**src/rtl/cs_cs_address_control_if.sv**
```systemverilog
// rtl/cs_cs_address_control_if.sv - microsequencer address-control bus bundle
interface cs_cs_address_control_if #(
  parameter int ADDR_LENGTH      = 11,
  parameter int COND_LENGTH      = 3,
  parameter int SELECTION_LENGTH = 2
);
  logic [ADDR_LENGTH-1:0]      CS_CS_ADDRESS_CONTROL_data_NextAddr_InBUS;
  logic [ADDR_LENGTH-1:0]      CS_CS_ADDRESS_CONTROL_data_JumpAddr_InBUS;
  logic [COND_LENGTH-1:0]      CS_CS_ADDRESS_CONTROL_data_Cond_InBUS;
  logic                        CS_CS_ADDRESS_CONTROL_data_RD_In;
  logic                        CS_CS_ADDRESS_CONTROL_data_WR_In;
  logic                        CS_CS_ADDRESS_CONTROL_data_MemReady_In;
  logic                        CS_CS_ADDRESS_CONTROL_data_N_In;
  logic                        CS_CS_ADDRESS_CONTROL_data_Z_In;
  logic                        CS_CS_ADDRESS_CONTROL_data_V_In;
  logic                        CS_CS_ADDRESS_CONTROL_data_C_In;
  logic                        CS_CS_ADDRESS_CONTROL_data_IR13_In;
  logic [ADDR_LENGTH-1:0]      CS_CS_ADDRESS_CONTROL_data_Addr_OutBUS;
  logic [ADDR_LENGTH-1:0]      CS_CS_ADDRESS_CONTROL_data_CSAI_OutBUS;
  logic [SELECTION_LENGTH-1:0] CS_CS_ADDRESS_CONTROL_selection_OutBUS;
  logic                        CS_CS_ADDRESS_CONTROL_stall_Out;
  logic                        CS_CS_ADDRESS_CONTROL_halted_Out;

  modport master (
    output CS_CS_ADDRESS_CONTROL_data_NextAddr_InBUS, CS_CS_ADDRESS_CONTROL_data_JumpAddr_InBUS,
           CS_CS_ADDRESS_CONTROL_data_Cond_InBUS, CS_CS_ADDRESS_CONTROL_data_RD_In,
           CS_CS_ADDRESS_CONTROL_data_WR_In, CS_CS_ADDRESS_CONTROL_data_MemReady_In,
           CS_CS_ADDRESS_CONTROL_data_N_In, CS_CS_ADDRESS_CONTROL_data_Z_In,
           CS_CS_ADDRESS_CONTROL_data_V_In, CS_CS_ADDRESS_CONTROL_data_C_In,
           CS_CS_ADDRESS_CONTROL_data_IR13_In,
    input  CS_CS_ADDRESS_CONTROL_data_Addr_OutBUS, CS_CS_ADDRESS_CONTROL_data_CSAI_OutBUS,
           CS_CS_ADDRESS_CONTROL_selection_OutBUS, CS_CS_ADDRESS_CONTROL_stall_Out,
           CS_CS_ADDRESS_CONTROL_halted_Out
  );

  modport slave (
    input  CS_CS_ADDRESS_CONTROL_data_NextAddr_InBUS, CS_CS_ADDRESS_CONTROL_data_JumpAddr_InBUS,
           CS_CS_ADDRESS_CONTROL_data_Cond_InBUS, CS_CS_ADDRESS_CONTROL_data_RD_In,
           CS_CS_ADDRESS_CONTROL_data_WR_In, CS_CS_ADDRESS_CONTROL_data_MemReady_In,
           CS_CS_ADDRESS_CONTROL_data_N_In, CS_CS_ADDRESS_CONTROL_data_Z_In,
           CS_CS_ADDRESS_CONTROL_data_V_In, CS_CS_ADDRESS_CONTROL_data_C_In,
           CS_CS_ADDRESS_CONTROL_data_IR13_In,
    output CS_CS_ADDRESS_CONTROL_data_Addr_OutBUS, CS_CS_ADDRESS_CONTROL_data_CSAI_OutBUS,
           CS_CS_ADDRESS_CONTROL_selection_OutBUS, CS_CS_ADDRESS_CONTROL_stall_Out,
           CS_CS_ADDRESS_CONTROL_halted_Out
  );
endinterface

```
**src/rtl/cs_cs_address_control.sv**
```systemverilog
// rtl/cs_cs_address_control.sv - control-store address register, mux selection, memory stall and halt detect
module cs_cs_address_control #(
  parameter int ADDR_LENGTH      = 11,
  parameter int COND_LENGTH      = 3,
  parameter int SELECTION_LENGTH = 2
) (
  input logic CS_CS_ADDRESS_CONTROL_CLOCK_50,
  input logic CS_CS_ADDRESS_CONTROL_RESET_InHigh,
  cs_cs_address_control_if.slave bus
);
  typedef enum logic [1:0] {BOOT, RUN, WAIT_MEM, HALT} state_t;

  localparam logic [SELECTION_LENGTH-1:0] SEL_CSAI   = SELECTION_LENGTH'(0);
  localparam logic [SELECTION_LENGTH-1:0] SEL_JUMP   = SELECTION_LENGTH'(1);
  localparam logic [SELECTION_LENGTH-1:0] SEL_DECODE = SELECTION_LENGTH'(2);

  logic                        clk;
  logic                        rst;
  state_t                      state;
  logic [ADDR_LENGTH-1:0]      addr;
  logic                        stall_r;
  logic                        halted_r;
  logic [SELECTION_LENGTH-1:0] sel;
  logic                        mem_req;
  logic                        mem_ready;
  logic                        halt_idiom;
  logic [COND_LENGTH-1:0]      cond;

  assign clk       = CS_CS_ADDRESS_CONTROL_CLOCK_50;
  assign rst       = CS_CS_ADDRESS_CONTROL_RESET_InHigh;
  assign cond      = bus.CS_CS_ADDRESS_CONTROL_data_Cond_InBUS;
  assign mem_req   = bus.CS_CS_ADDRESS_CONTROL_data_RD_In | bus.CS_CS_ADDRESS_CONTROL_data_WR_In;
  assign mem_ready = bus.CS_CS_ADDRESS_CONTROL_data_MemReady_In;
  assign halt_idiom = (cond == COND_LENGTH'(6)) && !mem_req &&
                      (bus.CS_CS_ADDRESS_CONTROL_data_JumpAddr_InBUS == addr);

  always_comb begin
    sel = SEL_CSAI;
    if (state == RUN || state == WAIT_MEM) begin
      case (cond)
        COND_LENGTH'(1): sel = bus.CS_CS_ADDRESS_CONTROL_data_N_In    ? SEL_JUMP : SEL_CSAI;
        COND_LENGTH'(2): sel = bus.CS_CS_ADDRESS_CONTROL_data_Z_In    ? SEL_JUMP : SEL_CSAI;
        COND_LENGTH'(3): sel = bus.CS_CS_ADDRESS_CONTROL_data_V_In    ? SEL_JUMP : SEL_CSAI;
        COND_LENGTH'(4): sel = bus.CS_CS_ADDRESS_CONTROL_data_C_In    ? SEL_JUMP : SEL_CSAI;
        COND_LENGTH'(5): sel = bus.CS_CS_ADDRESS_CONTROL_data_IR13_In ? SEL_JUMP : SEL_CSAI;
        COND_LENGTH'(6): sel = SEL_JUMP;
        COND_LENGTH'(7): sel = SEL_DECODE;
        default:         sel = SEL_CSAI;
      endcase
    end
  end

  always_ff @(posedge clk or posedge rst) begin
    if (rst) begin
      state    <= BOOT;
      addr     <= '0;
      stall_r  <= 1'b0;
      halted_r <= 1'b0;
    end else begin
      case (state)
        BOOT: state <= RUN;
        RUN: begin
          if (halt_idiom) begin
            state    <= HALT;
            stall_r  <= 1'b1;
            halted_r <= 1'b1;
          end else if (mem_req && !mem_ready) begin
            state   <= WAIT_MEM;
            stall_r <= 1'b1;
          end else begin
            addr <= bus.CS_CS_ADDRESS_CONTROL_data_NextAddr_InBUS;
          end
        end
        WAIT_MEM: begin
          if (mem_ready) begin
            state   <= RUN;
            stall_r <= 1'b0;
            addr    <= bus.CS_CS_ADDRESS_CONTROL_data_NextAddr_InBUS;
          end
        end
        default: state <= HALT;
      endcase
    end
  end

  // BOOT and the first RUN cycle of an unready access stall before the register can catch up
  assign bus.CS_CS_ADDRESS_CONTROL_stall_Out = stall_r ||
                                               (state == RUN && mem_req && !mem_ready) ||
                                               (state == BOOT && !rst);
  assign bus.CS_CS_ADDRESS_CONTROL_halted_Out      = halted_r;
  assign bus.CS_CS_ADDRESS_CONTROL_data_Addr_OutBUS = addr;
  assign bus.CS_CS_ADDRESS_CONTROL_data_CSAI_OutBUS = addr + ADDR_LENGTH'(1);
  assign bus.CS_CS_ADDRESS_CONTROL_selection_OutBUS = sel;
endmodule
```
**src/flat_wrapper.sv**
```systemverilog
// flat-port wrapper written by rule: the top's interface ports become plain ports
module cs_cs_address_control_flat 
#(
  parameter int ADDR_LENGTH      = 11,
  parameter int COND_LENGTH      = 3,
  parameter int SELECTION_LENGTH = 2
)
  (CS_CS_ADDRESS_CONTROL_CLOCK_50, CS_CS_ADDRESS_CONTROL_RESET_InHigh, bus_CS_CS_ADDRESS_CONTROL_data_NextAddr_InBUS, bus_CS_CS_ADDRESS_CONTROL_data_JumpAddr_InBUS, bus_CS_CS_ADDRESS_CONTROL_data_Cond_InBUS, bus_CS_CS_ADDRESS_CONTROL_data_RD_In, bus_CS_CS_ADDRESS_CONTROL_data_WR_In, bus_CS_CS_ADDRESS_CONTROL_data_MemReady_In, bus_CS_CS_ADDRESS_CONTROL_data_N_In, bus_CS_CS_ADDRESS_CONTROL_data_Z_In, bus_CS_CS_ADDRESS_CONTROL_data_V_In, bus_CS_CS_ADDRESS_CONTROL_data_C_In, bus_CS_CS_ADDRESS_CONTROL_data_IR13_In, bus_CS_CS_ADDRESS_CONTROL_data_Addr_OutBUS, bus_CS_CS_ADDRESS_CONTROL_data_CSAI_OutBUS, bus_CS_CS_ADDRESS_CONTROL_selection_OutBUS, bus_CS_CS_ADDRESS_CONTROL_stall_Out, bus_CS_CS_ADDRESS_CONTROL_halted_Out);
  cs_cs_address_control_if #(.ADDR_LENGTH(ADDR_LENGTH), .COND_LENGTH(COND_LENGTH), .SELECTION_LENGTH(SELECTION_LENGTH)) bus_i ();
  input logic CS_CS_ADDRESS_CONTROL_CLOCK_50;
  input logic CS_CS_ADDRESS_CONTROL_RESET_InHigh;
  input wire logic [$bits(bus_i.CS_CS_ADDRESS_CONTROL_data_NextAddr_InBUS)-1:0] bus_CS_CS_ADDRESS_CONTROL_data_NextAddr_InBUS;
  input wire logic [$bits(bus_i.CS_CS_ADDRESS_CONTROL_data_JumpAddr_InBUS)-1:0] bus_CS_CS_ADDRESS_CONTROL_data_JumpAddr_InBUS;
  input wire logic [$bits(bus_i.CS_CS_ADDRESS_CONTROL_data_Cond_InBUS)-1:0] bus_CS_CS_ADDRESS_CONTROL_data_Cond_InBUS;
  input wire logic [$bits(bus_i.CS_CS_ADDRESS_CONTROL_data_RD_In)-1:0] bus_CS_CS_ADDRESS_CONTROL_data_RD_In;
  input wire logic [$bits(bus_i.CS_CS_ADDRESS_CONTROL_data_WR_In)-1:0] bus_CS_CS_ADDRESS_CONTROL_data_WR_In;
  input wire logic [$bits(bus_i.CS_CS_ADDRESS_CONTROL_data_MemReady_In)-1:0] bus_CS_CS_ADDRESS_CONTROL_data_MemReady_In;
  input wire logic [$bits(bus_i.CS_CS_ADDRESS_CONTROL_data_N_In)-1:0] bus_CS_CS_ADDRESS_CONTROL_data_N_In;
  input wire logic [$bits(bus_i.CS_CS_ADDRESS_CONTROL_data_Z_In)-1:0] bus_CS_CS_ADDRESS_CONTROL_data_Z_In;
  input wire logic [$bits(bus_i.CS_CS_ADDRESS_CONTROL_data_V_In)-1:0] bus_CS_CS_ADDRESS_CONTROL_data_V_In;
  input wire logic [$bits(bus_i.CS_CS_ADDRESS_CONTROL_data_C_In)-1:0] bus_CS_CS_ADDRESS_CONTROL_data_C_In;
  input wire logic [$bits(bus_i.CS_CS_ADDRESS_CONTROL_data_IR13_In)-1:0] bus_CS_CS_ADDRESS_CONTROL_data_IR13_In;
  output wire logic [$bits(bus_i.CS_CS_ADDRESS_CONTROL_data_Addr_OutBUS)-1:0] bus_CS_CS_ADDRESS_CONTROL_data_Addr_OutBUS;
  output wire logic [$bits(bus_i.CS_CS_ADDRESS_CONTROL_data_CSAI_OutBUS)-1:0] bus_CS_CS_ADDRESS_CONTROL_data_CSAI_OutBUS;
  output wire logic [$bits(bus_i.CS_CS_ADDRESS_CONTROL_selection_OutBUS)-1:0] bus_CS_CS_ADDRESS_CONTROL_selection_OutBUS;
  output wire logic [$bits(bus_i.CS_CS_ADDRESS_CONTROL_stall_Out)-1:0] bus_CS_CS_ADDRESS_CONTROL_stall_Out;
  output wire logic [$bits(bus_i.CS_CS_ADDRESS_CONTROL_halted_Out)-1:0] bus_CS_CS_ADDRESS_CONTROL_halted_Out;
  assign bus_i.CS_CS_ADDRESS_CONTROL_data_NextAddr_InBUS = bus_CS_CS_ADDRESS_CONTROL_data_NextAddr_InBUS;
  assign bus_i.CS_CS_ADDRESS_CONTROL_data_JumpAddr_InBUS = bus_CS_CS_ADDRESS_CONTROL_data_JumpAddr_InBUS;
  assign bus_i.CS_CS_ADDRESS_CONTROL_data_Cond_InBUS = bus_CS_CS_ADDRESS_CONTROL_data_Cond_InBUS;
  assign bus_i.CS_CS_ADDRESS_CONTROL_data_RD_In = bus_CS_CS_ADDRESS_CONTROL_data_RD_In;
  assign bus_i.CS_CS_ADDRESS_CONTROL_data_WR_In = bus_CS_CS_ADDRESS_CONTROL_data_WR_In;
  assign bus_i.CS_CS_ADDRESS_CONTROL_data_MemReady_In = bus_CS_CS_ADDRESS_CONTROL_data_MemReady_In;
  assign bus_i.CS_CS_ADDRESS_CONTROL_data_N_In = bus_CS_CS_ADDRESS_CONTROL_data_N_In;
  assign bus_i.CS_CS_ADDRESS_CONTROL_data_Z_In = bus_CS_CS_ADDRESS_CONTROL_data_Z_In;
  assign bus_i.CS_CS_ADDRESS_CONTROL_data_V_In = bus_CS_CS_ADDRESS_CONTROL_data_V_In;
  assign bus_i.CS_CS_ADDRESS_CONTROL_data_C_In = bus_CS_CS_ADDRESS_CONTROL_data_C_In;
  assign bus_i.CS_CS_ADDRESS_CONTROL_data_IR13_In = bus_CS_CS_ADDRESS_CONTROL_data_IR13_In;
  assign bus_CS_CS_ADDRESS_CONTROL_data_Addr_OutBUS = bus_i.CS_CS_ADDRESS_CONTROL_data_Addr_OutBUS;
  assign bus_CS_CS_ADDRESS_CONTROL_data_CSAI_OutBUS = bus_i.CS_CS_ADDRESS_CONTROL_data_CSAI_OutBUS;
  assign bus_CS_CS_ADDRESS_CONTROL_selection_OutBUS = bus_i.CS_CS_ADDRESS_CONTROL_selection_OutBUS;
  assign bus_CS_CS_ADDRESS_CONTROL_stall_Out = bus_i.CS_CS_ADDRESS_CONTROL_stall_Out;
  assign bus_CS_CS_ADDRESS_CONTROL_halted_Out = bus_i.CS_CS_ADDRESS_CONTROL_halted_Out;
  cs_cs_address_control #(.ADDR_LENGTH(ADDR_LENGTH), .COND_LENGTH(COND_LENGTH), .SELECTION_LENGTH(SELECTION_LENGTH)) u_core (.CS_CS_ADDRESS_CONTROL_CLOCK_50(CS_CS_ADDRESS_CONTROL_CLOCK_50), .CS_CS_ADDRESS_CONTROL_RESET_InHigh(CS_CS_ADDRESS_CONTROL_RESET_InHigh), .bus(bus_i));
endmodule
```
**config.mk**
```make
export PLATFORM = asap7
export DESIGN_NAME = cs_cs_address_control_flat
export DESIGN_NICKNAME = d
export VERILOG_FILES = /design/src/rtl/cs_cs_address_control_if.sv /design/src/rtl/cs_cs_address_control.sv /design/src/flat_wrapper.sv
export SDC_FILE = /design/constraint.sdc
export NUM_CORES = 1
export LEC_CHECK = 0
export BUFFER_PORTS_ARGS = -buffer_cell BUFx4_ASAP7_75t_R
export CAP_MARGIN = 40
export CORE_MARGIN = 3
export CORE_UTILIZATION = 43
export CORNER = BC
export CTS_CLUSTER_DIAMETER = 30
export DETAILED_ROUTE_END_ITERATION = 10
export GPL_ROUTABILITY_DRIVEN = 0
export PLACE_DENSITY = 0.85
export SLEW_MARGIN = 40
export SYNTH_ARGS = -nofsm -noshare
export SYNTH_HDL_FRONTEND = slang
export SYNTH_SLANG_ARGS = --single-unit
```
**constraint.sdc**
```tcl
# times in ps, capacitances in fF
create_clock -name CS_CS_ADDRESS_CONTROL_CLOCK_50 -period 211 [get_ports CS_CS_ADDRESS_CONTROL_CLOCK_50]
set_clock_uncertainty 20 [all_clocks]
set_input_delay 10.55 -clock CS_CS_ADDRESS_CONTROL_CLOCK_50 [delete_from_list [all_inputs] [get_ports CS_CS_ADDRESS_CONTROL_CLOCK_50]]
set_output_delay 10.55 -clock CS_CS_ADDRESS_CONTROL_CLOCK_50 [all_outputs]
set_load 0.5 [all_outputs]
```
==> flow_summary.ini, run 1 <==
[cts]
cts_buffer_depth = 2
ctsHtreeMaxLevel = 1
cts_tree = done
insertion_delay_ps = 32
cts_root_buf = BUFx2
numCtsBuffers = 3
cts.reportedPaths.clkPinSlew_ps = 21
cts.sinks = 15

[grt]
grtUsageTotal_pct = 4.85
grt_pass1_wl_um = 910
grt-ovfl-total = 0
grt_start_max_net_pins = 16
grt_pass1_vias = 1664

[floorplan]
fp.dieW_um = 12.3
start_util_pct = 45.7
die_h_um = 12.3
fp.dieArea_um2 = 150
rows = 22
core_um2 = 36.9
io_pins = 61

[drt]
drt_iter0_drc = 27
dr_total_vias = 1694
wire_per_inst_um = 2.03
via_per_inst = 5.76
route.detailed.drc = 0
drt-pass1-iter-count = 3
ant_nets = 0
finalWirelength_um = 598

[timing]
post-route-period-util_pct = 121
finalSetupViolCount = 18
finalHoldViolCount = 0
rsz0062_at_grt = true
max-slew-margin-rel_pct = 68.0
fmax_mhz = 3900
worst_slack_ps = -45.2
post-route-min-period_ps = 256
worstMarginPinSlew_ps = 102
finalMaxSlewViolations = 0

[synthesis]
yosysSeqAreaShare_pct = 33.7
synthDistinctLibCells = 26
syn_area_um2 = 16.9
synth_warnings = 1
synthTopCellsByArea = DFFASRHQNx1 34%, OA21x2 9.7%, OR3x1 8.8%
syn-mean-instance-area_um2 = 0.128
synth_top_area_share_pct = 33.7
ys_seq_elements = 15
synth_area_leader_cell = DFFASRHQNx1
synthCells = 132

[flow_run]
cap_violations = 0

[final_layout]
drive_gt1_share_pct = 60.0
final_cell_mix = 54 x BUFx4, 28 x BUFx3, 20 x INVx1, 19 x BUFx2, 17 x OR3x1
nFillCells = 169
fin_util_pct = 77.9
final_common_cell = BUFx4
fin_nets = 286
diodes = 0
final_cell_area_um2 = 28.8
syn_to_final_growth_pct = 70.6

[place]
placed_area_um2 = 26.4
port_buffers = 60
dp_hpwl_um = 495

[setup_path]
ff2ff_setup_slack_ps = -27
cp_data_arrival_time_ps = 226
startpoint_type = register
rr_worst_depth = 8
path_class = register to output port
endpoint_kind = output port
cp.required_ps = 180
cp_max_fo = 2

[worst_hold_path]
min-delay-start = bus_CS_CS_ADDRESS_CONTROL_data_NextAddr_InBUS[6]
hold_class = input pin to register
hold_path_depth = 4

[pwr]
pwr-share-comb_pct = 72.1
ir_worst_vdd_v = 0.0113
clkPwrFrac_pct = 6.8
p_seq_share_pct = 21.1
swShare_pct = 30.5
internal-power_uw = 633
p_leak_uw = 0.0191
power.switching_uw = 278
powerDensity_nw_per_um2 = 31700

[run_status]
run_status = finished with violations
violations = setup timing
state kept, by name, indices dropped and copies added (netlist names):
register / cells
u_core.bus.CS_CS_ADDRESS_CONTROL_halted_Out: 1
u_core.state: 2
u_core.bus.CS_CS_ADDRESS_CONTROL_data_Addr_OutBUS: 11
u_core.stall_r: 1
kinds of logic after synthesis:
group,Yosys count,synth area share (%)
AO/OA/AOI/OAI,33,20.4
flip-flops,15,33.7
XOR/XNOR,13,12.5
AND/OR/NAND/NOR,45,24.8
buffers and inverters,25,8.22
other,1,0.260
power by group through the flow:
stage	Sequential, uW	Clock, uW	Combinational, uW
detailed placement	202	0	585
global route	195	64.8	688
CTS	193	61.3	643
global placement	202	0	581
finish	192	61.6	657
floorplan	217	0	253
metrics by stage:
stage	hold WS [ps]	setup WS, ps	setup TNS (ps)	total power (uW)	instances
global placement	17.4	-15.9	-211	782	267
floorplan	-3.93	-17.8	-194	469	146
global route	1.33	-51.1	-570	948	294
CTS	1.38	-44.9	-472	897	291
detailed placement	17.5	-17.8	-243	788	267
finish	1.88	-45.2	-491	911	294
timing repair:
action / in CTS / in global routing
pin swaps: 15 / 11
setup endpoints to repair: 18 / 23
gates resized for setup: 9 / 2
setup buffers: 7 / 8
hold buffers: 15 / 0
endpoints found under the hold margin: 29 / 0
synthesized netlist by cell type:
cell,instances
AND2x2,5
AND3x1,2
AND4x1,5
AND4x2,1
AO21x1,8
AOI21x1,1
AOI22x1,2
BUFx2,3
BUFx6f,2
DFFASRHQNx1,15
INVx1,20
NAND2x1,5
NAND3x1,1
NOR2x1,1
NOR2x2,1
OA211x2,1
OA21x2,16
OAI21x1,5
OR2x2,6
OR3x1,17
OR4x1,1
TIEHIx1,1
XNOR2x1,1
XNOR2x2,5
XOR2x1,1
XOR2x2,6
worst max-delay path by stage:
stage               slack (ps)                                              to  cells after the start
finish                     -45   bus_CS_CS_ADDRESS_CONTROL_data_CSAI_OutBUS[8]                      7
global route               -51  bus_CS_CS_ADDRESS_CONTROL_data_CSAI_OutBUS[10]                      7
CTS                        -45  bus_CS_CS_ADDRESS_CONTROL_data_CSAI_OutBUS[10]                      7
detailed placement         -18                                        register                      8
global placement           -16  bus_CS_CS_ADDRESS_CONTROL_data_CSAI_OutBUS[10]                      7
floorplan                  -18                                        register                      7
layer usage:
metal  share of wire [%]  GRT usage [%]  vias up  routed length, um
M6                     0              0        0                  0
M4                    22           5.71       28                131
M5                   6.5           2.08        0                 39
M1                     -              -      658                  -
M2                    32           8.53      876                189
M7                     0              0        -                  0
M3                    40           7.96      132                237
critical path, stage by stage, from the launching register on:
cell and delay (ps):
DFFASRHQNx1 46, OR4x1 33, OR2x2 20, OR3x1 23, OR3x1 24, BUFx3 15
AND2x2 14, BUFx4 18
layout make-up:
type                    instances  area (um^2)  share of cell area (%)
inverters                      20        0.875                    3.04
clock buffers                   4        0.292                    1.01
multi-input cells              91         9.80                    34.1
repair buffers                105         10.2                    35.3
well taps                      44         1.28                    4.46
flip-flops and latches         15         5.69                    19.8
tie cells                      15        0.656                    2.28
(Power assumes the default switching activity.)
==> run 2: changes to the inputs <==
--- a/config.mk
+++ b/config.mk
@@ -8,12 +8,12 @@
 export BUFFER_PORTS_ARGS = -buffer_cell BUFx4_ASAP7_75t_R
 export CAP_MARGIN = 40
 export CORE_MARGIN = 3
-export CORE_UTILIZATION = 43
+export CORE_UTILIZATION = 52
 export CORNER = BC
 export CTS_CLUSTER_DIAMETER = 30
 export DETAILED_ROUTE_END_ITERATION = 10
 export GPL_ROUTABILITY_DRIVEN = 0
-export PLACE_DENSITY = 0.85
+export PLACE_DENSITY = 0.95
 export SLEW_MARGIN = 40
 export SYNTH_ARGS = -nofsm -noshare
 export SYNTH_HDL_FRONTEND = slang
==> constraint.sdc (replaced) <==
# times in ps, capacitances in fF
create_clock -name CS_CS_ADDRESS_CONTROL_CLOCK_50 -period 302 [get_ports CS_CS_ADDRESS_CONTROL_CLOCK_50]
set_clock_uncertainty 20 [all_clocks]
set_input_delay 15.1 -clock CS_CS_ADDRESS_CONTROL_CLOCK_50 [delete_from_list [all_inputs] [get_ports CS_CS_ADDRESS_CONTROL_CLOCK_50]]
set_output_delay 15.1 -clock CS_CS_ADDRESS_CONTROL_CLOCK_50 [all_outputs]
set_load 0.5 [all_outputs]
==> run 2 against run 1 <==
  * The flow now finishes without violations
  * Final area fell by 9.9%
  * Sequential power fell by 19%
  * Count of clock-buffer cells in the layout did not move
  * Cell count shrank 11%
  * Wire length fell by 1.3%
  * Global-route usage rose by 0.19 points
  * Register-to-register slack gained 78 ps
  * Utilization is 7.4 points higher
  * Worst hold slack hardly changed
  * Flip-flop and latch count unchanged
  * Sequential share of layout area is 2.2 points higher
==> flow_summary.ini, run 2 (synthesis gave the netlist of run 1 again) <==
[place]
placed_area_um2 = 24.2
dp_hpwl_um = 484
dpl.cell_count = 241
post-place-ws_ps = 42.3
port_buffers = 60

[final_layout]
layout.cells.non_filler = 263
fin_util_pct = 85.4
diodes = 0
fin_nets = 259
largest_reg_flops = 11
final_cell_mix = 60 x BUFx4, 20 x INVx1, 19 x BUFx2, 17 x OR3x1, 16 x OA21x2
multiInputGateArea_um2 = 9.74
regArea_um2 = 5.69
drive_gt1_share_pct = 55.2
final_common_cell = BUFx4
syn_to_final_growth_pct = 53.6
final_cell_area_um2 = 25.9
nFillCells = 130

[floorplan]
io_pins = 61
die_h_um = 11.7
fp.dieW_um = 11.7
start_util_pct = 55.6
fp.dieArea_um2 = 137
rows = 20
core_um2 = 30.3

[drt]
route.detailed.drc = 0
ant_nets = 0
route.m3.wl_um = 262
wl_m2_um = 172
drt_iter0_drc = 29
m4RoutedLength_um = 107
dr_total_vias = 1606
drt-pass1-iter-count = 3
finalWirelength_um = 590
wire_per_inst_um = 2.24
via_per_inst = 6.11

[pwr]
power.switching_uw = 177
swShare_pct = 31.9
p_leak_uw = 0.0160
clkPwrFrac_pct = 7.4
p_seq_share_pct = 28.0
ir_worst_vdd_v = 0.00963
powerDensity_nw_per_um2 = 21400
power_uw = 554
pwr-share-comb_pct = 64.5
internal-power_uw = 377

[setup_path]
cp_max_fo = 6
rr_worst_depth = 6
endpoint_kind = output port
startpoint_type = register
cp-endpoint = bus_CS_CS_ADDRESS_CONTROL_data_CSAI_OutBUS[10]
cp.required_ps = 267
cp_data_arrival_time_ps = 262
ff2ff_setup_slack_ps = 51
path_class = register to output port

[cts]
cts.reportedPaths.clkPinSlew_ps = 20
cts_root_buf = BUFx2
insertion_delay_ps = 31
numCtsBuffers = 3
ctsHtreeMaxLevel = 1
cts.sinks = 15
cts_buffer_depth = 2
cts_tree = done

[grt]
grt-ovfl-total = 0
grt_pass1_wl_um = 868
grtUsagem4_pct = 4.36
grt_pass1_vias = 1606
grt.busiest_layer = M3
grt_start_max_net_pins = 16
grtUsagem3_pct = 9.24
grtUsageTotal_pct = 5.04
grt_use_m2_pct = 8.57

[worst_hold_path]
hold_class = input pin to register
hold_path_depth = 5

[timing]
finalHoldViolCount = 0
worst_slack_ps = 4.92
fmax_mhz = 3370
post-route-min-period_ps = 297
post-route-period-util_pct = 98.4
max-slew-margin-rel_pct = 70.6
finalSetupViolCount = 0
worstMarginPinSlew_ps = 94.1
finalMaxSlewViolations = 0

[run_status]
run_status = finished, final reports clean

[flow_run]
cap_violations = 0
## run 2: cell count changes in the layout (fill, tap and decap cells not counted), sizes merged
cell | before | now
BUF | 109 | 82
## run 2: area by class of cell
class	instances	share of cell area, %
inverters	20	3.38
flip-flops and latches	15	22.0
tie cells	15	2.53
multi-input cells	91	37.6
repair buffers	78	28.9
clock buffers	4	1.13
well taps	40	4.50
## run 2: per-layer routing
metal	vias up	share of wire, %
M1	604	-
M2	843	29
M3	125	44
M4	34	18
M5	0	8.0
M6	0	0
M7	-	0
## run 2: through the flow
| stage | hold slack [ps] | setup TNS (ps) |
|---|---|---|
| after global routing | 2.13 | -0.726 |
| final | 1.90 | 0 |
| after CTS | 0.755 | 0 |
| after global placement | 19.0 | 0 |
| after detailed placement | 20.1 | 0 |
| after floorplan | 0.621 | 0 |
## run 2: critical path, cell delays in order, from the launching register on
cell and delay, ps:
DFFASRHQNx1 61, OR4x1 35, OR2x2 22, OR3x1 30, OR3x1 28, OR2x2 21, XNOR2x1 14, BUFx4 19
## run 2: what timing repair did
item	4_1_cts	5_1_grt
gates resized for setup	0	0
setup buffers	0	3
setup endpoints to repair	0	1
endpoints found under the hold margin	29	0
hold buffers	15	0
## run 2: power by group through the flow
| stage | registers, uW | logic, uW | clock network, uW |
|---|---|---|---|
| 6_report | 155 | 358 | 41.3 |
| 3_3_place_gp | 156 | 338 | 0 |
| 3_5_place_dp | 158 | 342 | 0 |
| 4_1_cts | 156 | 349 | 41.9 |
| 5_1_grt | 157 | 374 | 44.3 |
| 2_1_floorplan | 152 | 177 | 0 |
## run 2: worst min-delay path by stage
stage / startpoint / endpoint / slack (ps)
after floorplan: CS_CS_ADDRESS_CONTROL_RESET_InHigh / asynchronous set/reset pin / 0.6
after CTS: bus_CS_CS_ADDRESS_CONTROL_data_MemReady_In / u_core.stall_r$_DFFE_PP0P_ / 0.8
after global placement: u_core.stall_r$_DFFE_PP0P_ / u_core.stall_r$_DFFE_PP0P_ / 19
after detailed placement: u_core.stall_r$_DFFE_PP0P_ / u_core.stall_r$_DFFE_PP0P_ / 20
after global routing: bus_CS_CS_ADDRESS_CONTROL_data_MemReady_In / u_core.stall_r$_DFFE_PP0P_ / 2
final: bus_CS_CS_ADDRESS_CONTROL_data_MemReady_In / u_core.stall_r$_DFFE_PP0P_ / 2
